[src/rtl/csm_coeff_loader_pkg.sv]
// Shared widths and FSM state type for the CSM coefficient loader.
`timescale 1ns/1ps
package csm_coeff_loader_pkg;

    localparam int unsigned CSM_COEFF_W = 17;
    localparam int unsigned CSM_DATA_W  = 16;

    typedef enum logic [1:0] {
        ST_IDLE = 2'd0,
        ST_FILL = 2'd1,
        ST_SWAP = 2'd2
    } csm_state_e;

    function automatic logic tap_is_nz(input logic [CSM_COEFF_W-1:0] tap);
        return |tap[CSM_DATA_W-1:0];
    endfunction

endpackage

[src/rtl/csm_coeff_loader_sm_encode.sv]
// Combinational Q15 two's-complement to {sign, magnitude} encoder (csm_sm_encode).
`timescale 1ns/1ps
module csm_sm_encode
    import csm_coeff_loader_pkg::*;
(
    input  logic [CSM_DATA_W-1:0]  coeff_i,
    output logic [CSM_COEFF_W-1:0] sm_o
);

    logic [CSM_DATA_W-1:0] mag;

    // -32768 negates to itself, which is the required 0x8000 magnitude
    always_comb begin
        mag  = coeff_i[CSM_DATA_W-1] ? (~coeff_i + 1'b1) : coeff_i;
        sm_o = {coeff_i[CSM_DATA_W-1], mag};
    end

endmodule

[src/rtl/csm_coeff_loader.sv]
// Double-buffered FIR coefficient loader: fills a shadow bank, then swaps it atomically.
// Optional build macro CSM_COEFF_NZ_MASK_EN adds the registered tap_nz output.
`timescale 1ns/1ps
module csm_coeff_loader
    import csm_coeff_loader_pkg::*;
#(
    parameter int unsigned NTAPS = 8
) (
    input  logic                         clk,
    input  logic                         rst_n,
    input  logic                         in_valid,
    output logic                         in_ready,
    input  logic [CSM_DATA_W-1:0]        in_coeff,
    input  logic                         in_last,
    output logic [NTAPS*CSM_COEFF_W-1:0] coeff_bus,
    output logic                         bank_update,
`ifdef CSM_COEFF_NZ_MASK_EN
    output logic [NTAPS-1:0]             tap_nz,
`endif
    output logic                         load_err
);

    localparam int unsigned    IDX_W    = (NTAPS > 1) ? $clog2(NTAPS) : 1;
    localparam logic [IDX_W-1:0] LAST_IDX = IDX_W'(NTAPS - 1);

    csm_state_e              state_q, state_d;
    logic [IDX_W-1:0]        idx_q, idx_d;
    logic [CSM_COEFF_W-1:0]  shadow_q [NTAPS];
    logic [CSM_COEFF_W-1:0]  active_q [NTAPS];
    logic                    commit_q;
    logic                    bank_update_q;
    logic                    load_err_q;
    logic                    err_pend_q;

    logic [CSM_COEFF_W-1:0]  enc_beat;
    logic                    hs;
    logic                    at_end;
    logic                    load_ok;
    logic                    load_bad;
    logic                    err_any;

    csm_sm_encode u_enc (
        .coeff_i (in_coeff),
        .sm_o    (enc_beat)
    );

    always_comb begin
        in_ready = (state_q != ST_SWAP);
        hs       = in_valid & in_ready;
        at_end   = (idx_q == LAST_IDX);
        load_ok  = hs & in_last & at_end;
        load_bad = hs & (in_last ^ at_end);
        err_any  = load_bad | err_pend_q;

        state_d = state_q;
        idx_d   = idx_q;
        unique case (state_q)
            ST_IDLE, ST_FILL: begin
                if (hs) begin
                    if (load_ok) begin
                        state_d = ST_SWAP;
                        idx_d   = '0;
                    end else if (load_bad) begin
                        state_d = ST_IDLE;
                        idx_d   = '0;
                    end else begin
                        state_d = ST_FILL;
                        idx_d   = idx_q + 1'b1;
                    end
                end
            end
            ST_SWAP: state_d = ST_IDLE;
            default: begin
                state_d = ST_IDLE;
                idx_d   = '0;
            end
        endcase
    end

    // Copy happens one edge after SWAP exit so bus and pulse land together two
    // edges after the last beat; the shadow cannot change in between. An error
    // coinciding with the bank_update cycle is held back one cycle.
    always_ff @(posedge clk or negedge rst_n) begin
        if (!rst_n) begin
            state_q       <= ST_IDLE;
            idx_q         <= '0;
            commit_q      <= 1'b0;
            bank_update_q <= 1'b0;
            load_err_q    <= 1'b0;
            err_pend_q    <= 1'b0;
        end else begin
            state_q       <= state_d;
            idx_q         <= idx_d;
            commit_q      <= (state_q == ST_SWAP);
            bank_update_q <= commit_q;
            load_err_q    <= err_any & ~commit_q;
            err_pend_q    <= err_any & commit_q;
        end
    end

    always_ff @(posedge clk or negedge rst_n) begin
        if (!rst_n) begin
            for (int unsigned i = 0; i < NTAPS; i++) begin
                shadow_q[i] <= '0;
                active_q[i] <= '0;
            end
        end else begin
            for (int unsigned i = 0; i < NTAPS; i++) begin
                if (hs && (idx_q == IDX_W'(i))) begin
                    shadow_q[i] <= enc_beat;
                end
                if (commit_q) begin
                    active_q[i] <= shadow_q[i];
                end
            end
        end
    end

    always_comb begin
        coeff_bus = '0;
        for (int unsigned i = 0; i < NTAPS; i++) begin
            coeff_bus[i*CSM_COEFF_W +: CSM_COEFF_W] = active_q[i];
        end
    end

    assign bank_update = bank_update_q;
    assign load_err    = load_err_q;

`ifdef CSM_COEFF_NZ_MASK_EN
    logic [NTAPS-1:0] tap_nz_q;

    always_ff @(posedge clk or negedge rst_n) begin
        if (!rst_n) begin
            tap_nz_q <= '0;
        end else if (commit_q) begin
            for (int unsigned i = 0; i < NTAPS; i++) begin
                tap_nz_q[i] <= tap_is_nz(shadow_q[i]);
            end
        end
    end

    assign tap_nz = tap_nz_q;
`endif

endmodule

[config.mk]
export PLATFORM = asap7
export DESIGN_NAME = csm_coeff_loader
export DESIGN_NICKNAME = d
export VERILOG_FILES = /design/src/rtl/csm_coeff_loader_pkg.sv /design/src/rtl/csm_coeff_loader_sm_encode.sv /design/src/rtl/csm_coeff_loader.sv
export SDC_FILE = /design/constraint.sdc
export NUM_CORES = 1
export LEC_CHECK = 0
export BUFFER_PORTS_ARGS = -buffer_cell BUFx2_ASAP7_75t_R
export CELL_PAD_IN_SITES_DETAIL_PLACEMENT = 2
export CELL_PAD_IN_SITES_GLOBAL_PLACEMENT = 2
export CORE_MARGIN = 1
export CORE_UTILIZATION = 23
export CORNER = BC
export DETAILED_ROUTE_END_ITERATION = 10
export PLACE_DENSITY = 0.62
export SLEW_MARGIN = 20
export SYNTH_ARGS = -nofsm -noshare
export SYNTH_HDL_FRONTEND = slang
export SYNTH_HIERARCHICAL = 1
export SYNTH_MINIMUM_KEEP_SIZE = 0
export SYNTH_SLANG_ARGS = --single-unit
[constraint.sdc]
# times in ps, capacitances in fF
create_clock -name clk -period 275 [get_ports clk]
set_input_delay 82.5 -clock clk [delete_from_list [all_inputs] [get_ports clk]]
set_output_delay 82.5 -clock clk [all_outputs]
set_load 2 [all_outputs]
==> summary.md, run 1 <==
| Metric | Value |
|---|---|
| Total Routing Usage GR | 0.0631 |
| Wire per inst | approximately 2.6 µm |
| Fin. max-slew vios | 0 |
| Rows | around 100 |
| CTS sink count | about 280 |
| DRT iter0 DRCs | roughly 240 |
| Largest net degree at the start of global routing | 107 |
| Status | completed |
| Number of global-route vias before repair | roughly 11000 |
| Post-route ant nets | 0 |
| Worst-Margin Slew | between 150 and 200 ps |
| Ports | about 160 |
| Wirelength, routed | 4920 µm |
| DRC Markers | 0 |
| Worst min path class | in -> async |
| Grt ovf | 0 |
| Post-layout util | 0.278 |
| Sequential share of the synthesized area | 0.578 |
| WL M3 | between 2000 and 2500 µm |
| Maximum clock frequency | approximately 3.8 GHz |
| Crit Reg-Reg Endpoint | shadow_q[29]$_DFFE_PN0P_ |
| RSZ-0062 raised after global routing | false |
| Critical Path Fanout Max | 7 |
| Power per cell area | around 26000 nW/µm² |
| Clock Skews | between 5 and 6 ps |
| TritonCTS Buffers | 18 |
| Initial core utilization | 0.233 |
| CTS tree | done |
| Mean Syn Cell Area | 0.150 µm² |
| Maximum VDD drop | 5.60 mV |
| Die W | approximately 30 µm |
| Fin. Hold Viols | 0 |
| Routed length on M4 | between 300 and 400 µm |
| Via count | roughly 12000 |
| Max Buffers Root-to-Sink | 3 |
| Worst reg-to-reg path cell count | 4 |
| Ys flop type | DFFASRHQNx1 |
| Post-synth ARST share | 1.00 |
| Core Area | between 700 and 800 µm² |
| CP arrival | approximately 180 ps |
| Worst R2R Start | idx_q[2]$_DFFE_PN0P_ |
| Area growth syn-to-layout | 19.7% |
| Post-DP HPWL | roughly 3400 µm |
| Cell variety after synth | 39 |
| Worst R2R Setup Slack | around 52 ps |
| Final setup fails | 0 |
| Min Clock Period, post-route | about 260 ps |
| Critical Path Sink Type | output pin |
| # nets final | between 1500 and 2000 |
| Fin crit share | 0.956 |
| CP required | 193 ps |
| Total design power | 5.68 mW |
| Via/cell ratio | approximately 6.3 |
| Clock slew at reported path FFs | 14 ps |
| Cells after synthesis | 1229 |
| # diodes | 0 |
| FF+latch count, synth | between 200 and 300 |
| Share of cells above drive strength 1 | 0.293 |
| Leak Pwr | approximately 100 nW |
| Hold_ws | approximately 11 ps |
| Htree depth | 1 |
| GP Congestion | 0.541 |
| Yosys warns | 33 |
| Worst skew pair latency | roughly 67 ps |
| Full die area | around 920 µm² |
| Root Driver | BUFx8 |
| Syn Std Cell Area | between 150 and 200 µm² |
| First-pass GRT wire length | a little over 7000 µm |
| WS Path Type | reg -> out |
| Max-Slew Margin vs Limit | 0.469 |
| DR pass1 iterations | 4 |
| Die H | 30.3 µm |
| M2 wire length | between 2000 and 2500 µm |
| Max-cap viol count | 0 |
| Worst setup SP type | flip-flop |
| IO Port Bufs | around 160 |
critical path, stage by stage, from the launching register on:
cell and delay (ps):
DFFASRHQNx1 52, INVx4 15, AND2x2 19, INVx1 9, BUFx2 17
logic make-up after synthesis:
group | after synthesis | share of synthesized area
buf+inv | 323 | 0.0932
compound gates | 295 | 0.160
xor+xnor | 16 | 0.0142
simple gates | 313 | 0.155
flops | 281 | 0.578
other cells | 1 | 0.000237
cells in the final DEF (no fill, tap or decap), drive strengths merged:
cell type,synthesis,layout
AND2,5,5
AND3,69,69
AND4,2,2
AO21,76,76
AO211,2,2
AO32,1,1
AOI21,1,1
BUF,71,215
DFFASRHQN,281,281
INV,252,260
NAND2,183,183
NAND3,1,1
NOR2,3,3
NOR3,1,1
OA21,212,212
OA211,1,1
OA222,1,1
OAI21,1,1
OR2,4,4
OR3,23,23
OR4,21,21
OR5,1,1
TIEHI,1,281
XNOR2,6,6
XOR2,10,10
stage by stage:
| stage | area [µm²] | setup TNS [ps] | cells | setup WS, ps |
|---|---|---|---|---|
| finish | 221 | 0 | 1922 | 12.2 |
| global route | 221 | 0 | 1922 | 1.37 |
| CTS | 221 | 0 | 1922 | 5.28 |
| detailed placement | 214 | -248 | 1888 | -11.1 |
| global placement | 214 | -180 | 1888 | -9.12 |
| floorplan | 197 | 0 | 1509 | 22.0 |
synth_stat cells (2+ instances only):
| cell | n | share of area |
|---|---|---|
| AND2x2 | 4 | 0.0019 |
| XOR2x1 | 3 | 0.0028 |
| INVx1 | 249 | 0.059 |
| NAND2x1 | 178 | 0.084 |
| INVx2 | 2 | 0.00063 |
| AO21x2 | 11 | 0.0061 |
| OA21x2 | 212 | 0.12 |
| AO211x2 | 2 | 0.0025 |
| XNOR2x2 | 6 | 0.0052 |
| OR4x1 | 20 | 0.011 |
| XOR2x2 | 7 | 0.0061 |
| NAND2x2 | 5 | 0.0040 |
| NOR2x1 | 2 | 0.00095 |
| BUFx3 | 13 | 0.0062 |
| OR3x1 | 22 | 0.010 |
| BUFx6f | 7 | 0.0055 |
| AND4x1 | 2 | 0.0011 |
| AO21x1 | 65 | 0.031 |
| AND3x1 | 68 | 0.032 |
| DFFASRHQNx1 | 281 | 0.58 |
| OR2x2 | 3 | 0.0014 |
| BUFx4f | 5 | 0.0032 |
| BUFx2 | 46 | 0.018 |
layer usage:
metal  vias up  share of wire  global-route usage
M1        4373              -                   -
M2        7150           0.42               0.148
M3         473           0.47               0.125
M4         126          0.062              0.0173
M5           0          0.043              0.0182
M6           0              0                   0
M7           -              0                   0
power by group:
| part | leakage (nW) | internal (mW) | switching, mW |
|---|---|---|---|
| Sequential | 30.6 | 2.13 | 0.322 |
| Clock | 6.88 | 0.666 | 0.590 |
| Combinational | 66.5 | 0.980 | 0.994 |
cell type report:
class,count,area [µm²]
Inverter,252,11.1
Timing Repair Buffer,191,15.5
Clock buffer,24,6.39
Tap cell,261,7.61
Multi-Input combinational cell,624,60.7
Sequential cell,281,107
Fill cell,4180,572
Clock inverter,8,0.758
Tie cell,281,12.3
worst max-delay path by stage:
stage / from / endpoint / slack (ps) / cells past startpoint
floorplan: in_coeff[2] / shadow_q[114]$_DFFE_PN0P_ / 22 / 6
global placement: in_coeff[3] / shadow_q[98]$_DFFE_PN0P_ / -9 / 7
detailed placement: in_coeff[3] / shadow_q[13]$_DFFE_PN0P_ / -11 / 7
CTS: state_q[1]$_DFFE_PN0P_ / in_ready / 5 / 4
global route: state_q[1]$_DFFE_PN0P_ / in_ready / 1 / 4
finish: state_q[1]$_DFFE_PN0P_ / in_ready / 12 / 4
flip-flops by register name, summed over array words and instances (netlist names):
name	count
coeff_bus	136
shadow_q	136
idx_q	3
state_q	2
bank_update	1
commit_q	1
err_pend_q	1
load_err	1
what timing repair did:
item,4_1_cts,5_1_grt
hold buffers,0,0
setup endpoints to repair,1,0
gates resized for setup,0,0
setup buffers,2,0
Note: power is estimated with default switching activity, not from simulation.
==> run 2, diff against run 1 <==
ABC_CLOCK_PERIOD_IN_PS = 325   (was unset)
clock period = 325 ps   (was 275 ps; I/O delays follow)
==> run 2 against run 1 <==
  * Sequential power decreased by 16%
  * Global-route usage up 0.061 points
  * Non-clock buffer count shrank 10
  * First-iteration DRC count grew 6.3%
  * Final area down 1.0%
  * Clock power down 24%
  * Worst hold slack better by 20 ps
  * Combinational power shrank 16%
  * Critical path depth did not move
  * Clock-buffer cell count down 5
  * Wire length is 0.93% higher
  * Register-to-register slack improved by 15 ps
  * Critical endpoint unchanged
  * Largest power group unchanged
  * Highest routed layer unchanged
==> summary.md, run 2 (synthesis gave the netlist of run 1 again) <==
| Metric | Value |
|---|---|
| CP arrival | 208 ps (was 180 ps) |
| Worst path slowest cell | DFFASRHQNx1 (unchanged) |
| Post-layout util | 0.276 (was 0.278) |
| Max-cap viol count | 0 (unchanged) |
| Area growth syn-to-layout | 18.5% (was 19.7%) |
| Via count | 12198 (was 12122) |
| Worst R2R Start | state_q[0]$_DFFE_PN0P_ (was idx_q[2]$_DFFE_PN0P_) |
| Leak Pwr | 102 nW (was 104 nW) |
| Full die area | 919 µm² (unchanged) |
| Crit Reg-Reg Endpoint | shadow_q[29]$_DFFE_PN0P_ (unchanged) |
| Status | completed (unchanged) |
| CTS tree | done (unchanged) |
| GP Congestion | 0.539 (was 0.541) |
| WS Path Type | reg -> out (unchanged) |
| IO Port Bufs | 158 (unchanged) |
| Wire per inst | 2.61 µm (was 2.56 µm) |
| Share of cells above drive strength 1 | 0.286 (was 0.293) |
| Worst-Margin Slew | 180 ps (was 170 ps) |
| Number of global-route vias before repair | 11531 (was 11430) |
| Post-CTS Resized | 0 (unchanged) |
| DRC Markers | 0 (unchanged) |
| CP required | 228 ps (was 193 ps) |
| Htree depth | 1 (unchanged) |
| Clock slew at reported path FFs | 15 ps (was 14 ps) |
| Hold_ws | 30.7 ps (was 10.7 ps) |
| Wirelength, routed | 4970 µm (was 4920 µm) |
| Min Clock Period, post-route | 306 ps |
| First-pass GRT wire length | 7300 µm (was 7230 µm) |
| # nets final | 1658 (was 1669) |
| Total Routing Usage GR | 0.0637 (was 0.0631) |
| RSZ-0062 raised after global routing | false (unchanged) |
| Fin. Hold Viols | 0 (unchanged) |
| Commonest non-fill, non-tap cells in the layout | DFFASRHQNx1 (281), TIEHIx1 (281), INVx1 (248) (unchanged) |
| Post-DP HPWL | 3430 µm (was 3440 µm) |
| Largest net degree at the start of global routing | 91 (was 107) |
| Fin. max-slew vios | 0 (unchanged) |
| Critical-path cell list | INVx4 -> AND2x2 -> INVx1 -> BUFx2 (unchanged) |
| TritonCTS Buffers | 17 (was 18) |
| Pre-CTS setup slack | 19.7 ps (was -11.1 ps) |
| Critical Path Fanout Max | 10 (was 7) |
| Crit path buf inv count | 3 (unchanged) |
| Worst skew pair latency | 66 ps (was 67 ps) |
| Hold_buf cts | 0 (unchanged) |
| Critical Path Sink Type | output pin (unchanged) |
| Fin crit share | 0.940 |
| Worst R2R Setup Slack | 67 ps (was 52 ps) |
| Maximum VDD drop | 5.31 mV (was 5.60 mV) |
| Crit path max-delay family | flip-flops (unchanged) |
| Max-Slew Margin vs Limit | 0.437 (was 0.469) |
| Maximum clock frequency | between 3 and 4 GHz |
| Final setup fails | 0 (unchanged) |
| Worst reg-to-reg path cell count | 4 (unchanged) |
| Root Driver | BUFx8 (unchanged) |
| Worst setup SP type | flip-flop (unchanged) |
| Filler cells | 4135 (was 4180) |
| Max incr delay on CP | 71 ps (was 52 ps) |
| Clock Skews | 6.24 ps (was 5.42 ps) |
| Rows | 104 (unchanged) |
| CTS sink count | 281 (unchanged) |
| # diodes | 0 (unchanged) |
| Initial core utilization | 0.233 (unchanged) |
| DRT iter0 DRCs | 252 (was 237) |
| Power per cell area | 21500 nW/µm² (was 25700 nW/µm²) |
| Post-route ant nets | 0 (unchanged) |
| Worst min path class | in -> async (unchanged) |
| Postcts setup bufs | 0 (was 2) |
| Max Buffers Root-to-Sink | 3 (unchanged) |
| Final setup margin | 19.4 ps (was 12.2 ps) |
| Via/cell ratio | 6.40 (was 6.31) |
| DR pass1 iterations | 3 (was 4) |
| Ports | 159 (unchanged) |
| Die H | 30.3 µm (unchanged) |
| Final setup TNS | 0 ps (unchanged) |
| Core Area | 793 µm² (unchanged) |
| Grt ovf | 0 (unchanged) |
| Die W | 30.3 µm (unchanged) |
[run 2: changes by cell type in the layout (fill, tap and decap cells not counted), sizes merged]
cell  previous run  this run
BUF            215       200
[run 2: worst max-delay path by stage]
| stage | end | startpoint | depth (start not counted) |
|---|---|---|---|
| after floorplan | shadow_q[114]$_DFFE_PN0P_ | in_coeff[2] | 6 |
| after global placement | shadow_q[12]$_DFFE_PN0P_ | in_coeff[2] | 7 |
| after detailed placement | shadow_q[97]$_DFFE_PN0P_ | in_coeff[2] | 7 |
| after CTS | in_ready | state_q[1]$_DFFE_PN0P_ | 4 |
| after global routing | in_ready | state_q[1]$_DFFE_PN0P_ | 4 |
| final | in_ready | state_q[1]$_DFFE_PN0P_ | 4 |
[run 2: worst reg2reg max path: stages, from the launching register on]
cell and delay (ps):
DFFASRHQNx1 66, INVx1 16, OA211x2 54, NAND2x2 77, AO21x1 26
[run 2: area by class of cell]
class                      instances  area, µm²  area share
tie                              281       12.3      0.0562
tap                              261       7.61      0.0348
clock buffer                      19       5.37      0.0245
inverter                         252       11.1      0.0508
clock inverter                     8      0.656     0.00300
sequential                       281        107       0.487
multi-input combinational        624       60.7       0.278
timing repair buffer             181       14.4      0.0657
[run 2: layer usage]
metal | wire length [µm] | vias up | track usage | share of wire
M2 | 2140 | 7305 | 0.154 | 0.43
M1 | - | 4347 | - | -
M6 | 0 | 0 | 0 | 0
M5 | 156 | 0 | 0.0141 | 0.031
M7 | 0 | - | 0 | 0
M4 | 251 | 116 | 0.0130 | 0.051
M3 | 2420 | 430 | 0.130 | 0.49
[run 2: power by group]
part	internal (mW)	switching (mW)
Clock	0.477	0.481
Combinational	0.821	0.837
Sequential	1.80	0.276
Total	3.10	1.59
[run 2: metrics by stage]
step / cell area [µm²] / cells / power [mW]
after global placement: 212 / 1879 / 3.77
after global routing: 219 / 1907 / 4.87
final: 219 / 1907 / 4.69
after CTS: 218 / 1906 / 4.75
after detailed placement: 212 / 1879 / 3.78
after floorplan: 197 / 1509 / 3.33
